[src/rtl/pe_window_detect.sv]
// Per-pixel window membership for two rectangular windows with wrap-around bounds.
// Latency: one cycle from an accepted pixel to out_valid/win0/win1/obj.
// No backpressure: pixels past x=240 or coinciding with a line/frame start are dropped.
module pe_window_detect (
    input  logic        clock,
    input  logic        reset_n,
    input  logic        frame_start,
    input  logic        line_start,
    input  logic        pixel_valid,
    input  logic        obj_win_in,
    input  logic [15:0] win0h,
    input  logic [15:0] win0v,
    input  logic [15:0] win1h,
    input  logic [15:0] win1v,
    output logic        win0,
    output logic        win1,
    output logic        obj,
    output logic        out_valid,
    output logic [7:0]  x_pos,
    output logic [7:0]  y_pos
);

    localparam logic [7:0] X_MAX  = 8'd240;
    localparam logic [7:0] Y_LAST = 8'd227;
    localparam logic [7:0] Y_LIM  = 8'd228;

    // Bounds with lo > hi describe a window that wraps past the screen edge.
    function automatic logic span_hit(input logic [7:0] c, input logic [7:0] lo,
                                      input logic [7:0] hi);
        logic r;
        r = 1'b0;
        if (lo < hi)
            r = (c >= lo) && (c < hi);
        else if (lo > hi)
            r = (c >= lo) || (c < hi);
        return r;
    endfunction

    function automatic logic [7:0] clamp(input logic [7:0] v, input logic [7:0] lim);
        return (v > lim) ? lim : v;
    endfunction

    logic [15:0] sh0h, sh0v, sh1h, sh1v;
    logic        vin0, vin1;

    logic        line_evt;
    logic        accept;
    logic [7:0]  y_next;
    logic        vin0_next, vin1_next;
    logic        hin0, hin1;

    always_comb begin
        line_evt  = frame_start | line_start;
        accept    = pixel_valid && !line_evt && (x_pos < X_MAX);
        y_next    = 8'd0;
        if (!frame_start && (y_pos != Y_LAST))
            y_next = y_pos + 8'd1;
        // Vertical flags use the incoming bounds, since they become the shadows on this edge.
        vin0_next = span_hit(y_next, win0v[15:8], clamp(win0v[7:0], Y_LIM));
        vin1_next = span_hit(y_next, win1v[15:8], clamp(win1v[7:0], Y_LIM));
        hin0      = span_hit(x_pos, clamp(sh0h[15:8], X_MAX), clamp(sh0h[7:0], X_MAX));
        hin1      = span_hit(x_pos, clamp(sh1h[15:8], X_MAX), clamp(sh1h[7:0], X_MAX));
    end

    always_ff @(posedge clock or negedge reset_n) begin
        if (!reset_n) begin
            x_pos     <= 8'd0;
            y_pos     <= 8'd0;
            sh0h      <= 16'd0;
            sh0v      <= 16'd0;
            sh1h      <= 16'd0;
            sh1v      <= 16'd0;
            vin0      <= 1'b0;
            vin1      <= 1'b0;
            win0      <= 1'b0;
            win1      <= 1'b0;
            obj       <= 1'b0;
            out_valid <= 1'b0;
        end else begin
            out_valid <= 1'b0;
            if (line_evt) begin
                x_pos <= 8'd0;
                y_pos <= y_next;
                sh0h  <= win0h;
                sh0v  <= win0v;
                sh1h  <= win1h;
                sh1v  <= win1v;
                vin0  <= vin0_next;
                vin1  <= vin1_next;
            end else if (accept) begin
                x_pos     <= x_pos + 8'd1;
                win0      <= vin0 & hin0;
                win1      <= vin1 & hin1;
                obj       <= obj_win_in;
                out_valid <= 1'b1;
            end
        end
    end

endmodule

[config.mk]
export PLATFORM = asap7
export DESIGN_NAME = pe_window_detect
export DESIGN_NICKNAME = d
export VERILOG_FILES = /design/src/rtl/pe_window_detect.sv
export SDC_FILE = /design/constraint.sdc
export NUM_CORES = 1
export LEC_CHECK = 0
export BUFFER_PORTS_ARGS = -buffer_cell BUFx2_ASAP7_75t_R
export CAP_MARGIN = 20
export CORE_ASPECT_RATIO = 0.75
export CORE_MARGIN = 3
export CORE_UTILIZATION = 40
export CORNER = WC
export CTS_BUF_LIST = BUFx4_ASAP7_75t_R
export DETAILED_ROUTE_END_ITERATION = 12
export HOLD_SLACK_MARGIN = 15.0
export PLACE_DENSITY = 0.72
export SYNTH_ARGS = -nofsm -noshare
export SYNTH_HDL_FRONTEND = slang
export SYNTH_SLANG_ARGS = --single-unit
[constraint.sdc]
# times in ps, capacitances in fF
create_clock -name clock -period 580 [get_ports clock]
set_input_delay 29 -clock clock [delete_from_list [all_inputs] [get_ports clock]]
set_output_delay 29 -clock clock [all_outputs]
set_load 2 [all_outputs]
==> flow_summary.toml, run 1 <==
[run_status]
status = "complete, no violations"

[route]
vias_per_cell = 7.13
vias = 6011
firstDrtPassIters = 5
initialDrtViolationCount = 180
drt-total-wl_mm = 1.79
routedWlPerCell_um = 2.12
drc = 0
drtAntennaViolNets = 0

[floorplan]
die_h_um = 17.1
start_util_pct = 41.5
row_count = 40
coreArea_um2 = 160
ioPinCount = 90
die_x_um = 20.9
die_area_um2 = 358

[clocking]
cts_buffers = 5
cts_root_buf = "BUFx4"
clk_latency_ps = 87
clock-sinks = 54
cts_buffer_depth = 2
cts_tree = "built"
h-tree-depth = 2
clk_pin_slew_ps = 46

[synthesis]
synth_top_area_share_pct = 30.9
netlist_area_um2 = 66.3
yosys_register_bits = 54
synth_area_leader_cell = "DFFASRHQNx1"
synth_ff_type = "DFFASRHQNx1"
ys_seq_area_share_pct = 30.9
yosys-top-cells-area = "DFFASRHQNx1 31%, AO21x1 9.1%, AND2x2 5.5%"
yosysUniqueCellTypes = 44
syn_area_per_cell_um2 = 0.127
synthCells = 520
synthArstFlopShare_pct = 100
yosysWarnings = 1

[timing]
hold_violations = 0
rsz0062_at_grt = "yes"
slew_viol_final = 0
clock_skew_ps = 6.39
max_slew.worst_pin.slew_ps = 257
tns_ps = 0
setup_viol = 0
fin_crit_sh_pct = 100
clock.fmax_mhz = 1720
fin_crit_ps = 580
maxSlewHeadroom_pct = 19.7
hold-worst-slack_ps = 17.2

[job]
maxCapViolations = 0

[critical_path]
crit_chain = "OR5x1 -> XNOR2x1 -> OR3x2 -> AO22x2 -> OR4x1 -> AO22x2 -> OA211x2 -> AOI221x1"
path_buf_inv = 0
start_kind = "flop"
cp_slowest_cell = "DFFASRHQNx1"
slowest_delay_ps = 119
crit_fanout = 5
arrival_ps = 638
crit_family = "simple AND/OR/NAND/NOR gates"
cp-end-kind = "flop"
crit_type = "reg2reg"
required_ps = 638
critPathMostFrequentCell = "AO22x2"

[pwr]
ir_drop_mv = 1.14
p_leak_uw = 0.916
power.total_uw = 193
power.density_nw_per_um2 = 2270

[placed_design]
io_buffers = 89
gp_congestion = 0.571
dp.cells = 747
dp_hpwl_mm = 1.42

[finish]
antennaDiodeCount = 0
area_growth_pct = 27.8
final_nets = 833
drive_above_1_share_pct = 47.2
finalNonFillerCells = 843
fillers = 837
final_common_cell = "BUFx2"
most-common-layout-cells = "200 x BUFx2, 70 x INVx1, 69 x AO21x1"

[grt]
grt_pass1_vias = 5507
grt_pass1_wl_mm = 2.76
grt.total_usage_pct = 5.82
grt-ovfl-total = 0
grt_max_degree = 39

[hold_path]
hold_path.class = "in2reg"
## worst register-to-register path, stage delays in order, from the launching register on
cell and delay, ps:
DFFASRHQNx1 119, OR5x1 98, XNOR2x1 43, OR3x2 67, AO22x2 49, OR4x1 53, AO22x2 43, OA211x2 54
AOI221x1 24
## timing repair
item                                   4_1_cts  5_1_grt
resized for setup                            0        5
endpoints found under the hold margin       72        4
pin swaps                                    1        7
hold buffers                                74        4
setup endpoints to repair                    2        2
setup buffers                                2        9
## cell usage after synthesis, types with 4 or more instances
library cell / n
NAND2x1: 24
AO221x1: 13
OA211x2: 13
AOI22x1: 4
AND2x2: 42
AO222x2: 5
DFFASRHQNx1: 54
AND3x1: 17
NOR2x1: 17
BUFx6f: 4
AO32x1: 5
OA21x2: 26
OR4x1: 13
XNOR2x2: 11
OA22x2: 5
OR2x2: 11
AO31x2: 4
MAJx2: 11
AO21x1: 69
BUFx2: 20
AO22x1: 12
OR3x1: 15
OAI21x1: 9
INVx1: 70
AOI21x1: 7
## per-layer routing
layer / vias to the layer above / track usage (%) / wire length (µm) / share of wire (%)
M1: 2282 / - / - / -
M2: 3204 / 13.4 / 654 / 37
M3: 461 / 10.2 / 764 / 43
M4: 64 / 2.64 / 250 / 14
M5: 0 / 2.39 / 118 / 6.6
M6: 0 / 0 / 0 / 0
M7: - / 0 / 0 / 0
## per-stage QoR
| step | setup WS [ps] | util (%) | instance area (µm²) |
|---|---|---|---|
| floorplan | -14.2 | - | 68.6 |
| finish | 0.243 | 53.0 | 84.7 |
| global route | -9.32 | 53.0 | 84.7 |
| global placement | 5.10 | 48.5 | 77.4 |
| CTS | 0.377 | 52.3 | 83.6 |
| detailed placement | -9.44 | 48.5 | 77.4 |
## flip-flops by register name, indices dropped and copies added, names as in the netlist, 8 cells and up
name / count
y_pos: 8
sh1h: 16
x_pos: 8
sh0h: 16
## logic make-up after synthesis
group                    Yosys count  synth area share [%]
AO/OA/AOI/OAI                    187                  33.3
AND/OR/NAND/NOR                  153                  21.3
buffers and inverters             99                  8.49
flip-flops                        54                  30.9
XOR/XNOR                          15                  3.70
adder cells (fa/ha/maj)           11                  2.18
other                              1                0.0660
## layout make-up
type	count	area, µm²	share of cell area [%]
Clock inverter	2	0.131	0.155
Sequential cell	54	20.5	24.2
Tap cell	80	2.33	2.75
Inverter	70	3.06	3.62
Timing Repair Buffer	212	15.7	18.5
Multi-Input combinational cell	366	40.1	47.4
Clock buffer	5	0.510	0.603
Tie cell	54	2.36	2.79
## path summary, 6_finish.rpt
check	end	cells past startpoint	from	slack, ps
max reg2reg	vin0	8	y_pos[1]	0.2
max in group asynchronous	sh1h[12]	4	reset_n	473
min in group asynchronous	y_pos[7]	4	reset_n	26
min	sh1h[9]	4	win1h[9]	17
max	vin0	8	y_pos[1]	0.2
min reg2reg	win1	1	win1	84
## power by group
group | switching, µW | internal (µW) | total (µW)
Clock | 26.9 | 13.3 | 40.2
Combinational | 35.4 | 39.7 | 75.8
Sequential | 6.18 | 70.2 | 76.5
Total | 68.5 | 123 | 193
Power figures use the tool's default switching activity.
==> run 2: changes to the inputs <==
--- a/config.mk
+++ b/config.mk
@@ -5,6 +5,7 @@
 export SDC_FILE = /design/constraint.sdc
 export NUM_CORES = 1
 export LEC_CHECK = 0
+export ABC_AREA = 1
 export BUFFER_PORTS_ARGS = -buffer_cell BUFx2_ASAP7_75t_R
 export CAP_MARGIN = 20
 export CORE_ASPECT_RATIO = 0.75
@@ -14,7 +15,7 @@
 export CTS_BUF_LIST = BUFx4_ASAP7_75t_R
 export DETAILED_ROUTE_END_ITERATION = 12
 export HOLD_SLACK_MARGIN = 15.0
-export PLACE_DENSITY = 0.72
+export PLACE_DENSITY = 0.71
 export SYNTH_ARGS = -nofsm -noshare
 export SYNTH_HDL_FRONTEND = slang
 export SYNTH_SLANG_ARGS = --single-unit
==> flow_summary.toml, run 2 <==
[timing]
fin_crit_ps = 550
clock_skew_ps = 6.54
maxSlewHeadroom_pct = 16.1
setup_viol = 0
hold_violations = 0
setup_slack_ps = 30.5
slew_viol_final = 0
rsz0062_at_grt = "no"
hold-worst-slack_ps = 17.4
max_slew.worst_pin.slew_ps = 268
clock.fmax_mhz = 1820
fin_crit_sh_pct = 94.7

[critical_path]
crit_fanout = 6
required_ps = 641
r2r_cells = 12
path_buf_inv = 2
crit_family = "simple AND/OR/NAND/NOR gates"
crit_type = "reg2reg"
r2r_end = "vin0"
critPathMostFrequentCell = "OAI21x1"
start_kind = "flop"
cp_slowest_cell = "DFFASRHQNx1"
arrival_ps = 611
r2r_start = "y_pos[2]"
r2r_slack_ps = 30
slowest_delay_ps = 124
cp-end-kind = "flop"
crit_chain = "INVx2 -> NAND3x1 -> NOR2x1 -> BUFx2 -> AOI21x1 -> OAI21x1 -> NOR2x1 -> OAI21x1 -> NOR2x1 -> OAI21x1 -> NAND2x1 -> OAI21x1"

[pwr]
switching_share_pct = 40.0
clock_power_share_pct = 20.9
ir_drop_mv = 1.05
p_leak_uw = 1.05
p_int_uw = 132
power_switching_uw = 88.7
power.density_nw_per_um2 = 2250
pwr-share-seq_pct = 34.1
combPwrFrac_pct = 45.0

[grt]
grt.total_usage_pct = 5.89
grt_pass1_wl_mm = 3.03
grt_max_degree = 45
grt_pass1_vias = 5860
grt-ovfl-total = 0

[synthesis]
synthArstFlopShare_pct = 100
synthCells = 671
synth.most_common_cell = "INVx1"
yosys_register_bits = 54
yosysUniqueCellTypes = 32
yosys-top-cells-area = "DFFASRHQNx1 26%, NOR2x1 8.6%, AO21x1 7.2%"
netlist_area_um2 = 78.4
yosysWarnings = 1
syn_area_per_cell_um2 = 0.117
synth_area_leader_cell = "DFFASRHQNx1"
synthTopCellsByCount = "108 x INVx1, 77 x NOR2x1, 65 x AO21x1"
synth_ff_type = "DFFASRHQNx1"
ys_seq_area_share_pct = 26.1
synth_top_area_share_pct = 26.1

[hold_path]
hold_path.class = "in2reg"
worst_hold_startpoint = "win0h[9]"
hold-path-endpoint = "sh0h[9]"
hold_depth = 4

[finish]
fin_util_pct = 51.7
final_common_cell = "BUFx2"
fillers = 1079
area_growth_pct = 25.9
drive_above_1_share_pct = 38.3
reg_top3 = "sh0h (16), sh1h (16)"
antennaDiodeCount = 0
most-common-layout-cells = "212 x BUFx2, 107 x INVx1, 77 x NOR2x1"
finalNonFillerCells = 1016
final_nets = 997

[placed_design]
io_buffers = 89
pre_cts_ws_ps = -3.84
gp_congestion = 0.547
dp.cells = 900
dp_hpwl_mm = 1.62

[route]
routedWlPerCell_um = 1.98
initialDrtViolationCount = 82
vias_per_cell = 6.44
vias = 6547
drc = 0
firstDrtPassIters = 3
drt-total-wl_mm = 2.01
drtAntennaViolNets = 0

[clocking]
clk_latency_ps = 89
cts_tree = "built"
cts_root_buf = "BUFx4"
clk_pin_slew_ps = 49
cts_buffer_depth = 2
h-tree-depth = 2
cts_buffers = 5
clock-sinks = 54

[floorplan]
die_h_um = 18.1
die_area_um2 = 402
row_count = 44
start_util_pct = 41.0
coreArea_um2 = 191
die_x_um = 22.2
ioPinCount = 90

[job]
maxCapViolations = 0

[run_status]
status = "complete, no violations"
[run 2: cell types whose count changed after synthesis, sizes merged, moves of 19 or more]
cell / delta
NOR2: +63
OAI21: +35
INV: +43
XOR2: +19
AOI21: +33
NAND2: +31
[run 2: cells by family after synthesis]
family / Yosys count / synth area share (%)
buffers and inverters: 139 / 9.13
flip-flops: 54 / 26.1
other: 1 / 0.0558
AND/OR/NAND/NOR: 248 / 30.7
XOR/XNOR: 28 / 5.72
adder cells (fa/ha/maj): 13 / 2.17
AO/OA/AOI/OAI: 188 / 26.2
[run 2: layout make-up]
class                      instances  area (µm²)  share of cell area (%)
multi-input combinational        477        50.9                    51.6
sequential                        54        20.5                    20.7
timing repair buffer             222        16.4                    16.6
inverter                         113        5.04                    5.11
tap                               88        2.57                    2.60
tie                               54        2.36                    2.39
clock buffer                       5       0.510                   0.517
clock inverter                     3       0.510                   0.517
[run 2: timing repair]
action                                  CTS  global route
hold endpoints to repair                 73             2
hold buffers                             96             2
resized for setup                         0             2
pin swaps                                 0             2
setup buffers                             4             6
endpoints found under the setup margin    2             2
[run 2: through the flow]
stage / area (µm²) / total power (µW) / setup TNS, ps
after global routing: 98.8 / 231 / 0
after floorplan: 80.8 / 147 / 0
final: 98.8 / 222 / 0
after global placement: 89.6 / 165 / 0
after CTS: 97.9 / 222 / 0
after detailed placement: 89.6 / 166 / -3.84
[run 2: power groups by stage]
| stage | logic [µW] | registers, µW | clock network [µW] |
|---|---|---|---|
| after floorplan | 70.0 | 76.5 | 0 |
| after global placement | 87.5 | 77.7 | 0 |
| after detailed placement | 87.9 | 77.8 | 0 |
| after CTS | 99.3 | 75.6 | 47.4 |
| after global routing | 105 | 76.1 | 49.8 |
| final | 100 | 75.6 | 46.4 |
[run 2: worst max-delay path by stage]
| stage | startpoint | endpoint | slack [ps] | cells past startpoint |
|---|---|---|---|---|
| after floorplan | y_pos[1] | vin1 | 53 | 11 |
| after global placement | y_pos[1] | vin1 | 11 | 13 |
| after detailed placement | y_pos[1] | vin1 | -4 | 13 |
| after CTS | y_pos[6] | vin1 | 10 | 13 |
| after global routing | y_pos[2] | vin0 | 6 | 12 |
| final | y_pos[2] | vin0 | 30 | 12 |
[run 2: tightest hold or removal path, cell delays in order]
cell    delay (ps)
BUFx2           23
BUFx2           27
BUFx2           27
AO21x1          30
[run 2: routing by layer]
| layer | part of all wire, % | global-route usage [%] | vias to the layer above | wire length, µm |
|---|---|---|---|---|
| M1 | - | - | 2629 | - |
| M6 | 0 | 0 | 0 | 0 |
| M2 | 42 | 14.8 | 3450 | 842 |
| M3 | 41 | 10.0 | 405 | 834 |
| M5 | 5.3 | 2.01 | 0 | 106 |
| M7 | 0 | 0 | - | 0 |
| M4 | 11 | 1.99 | 63 | 226 |
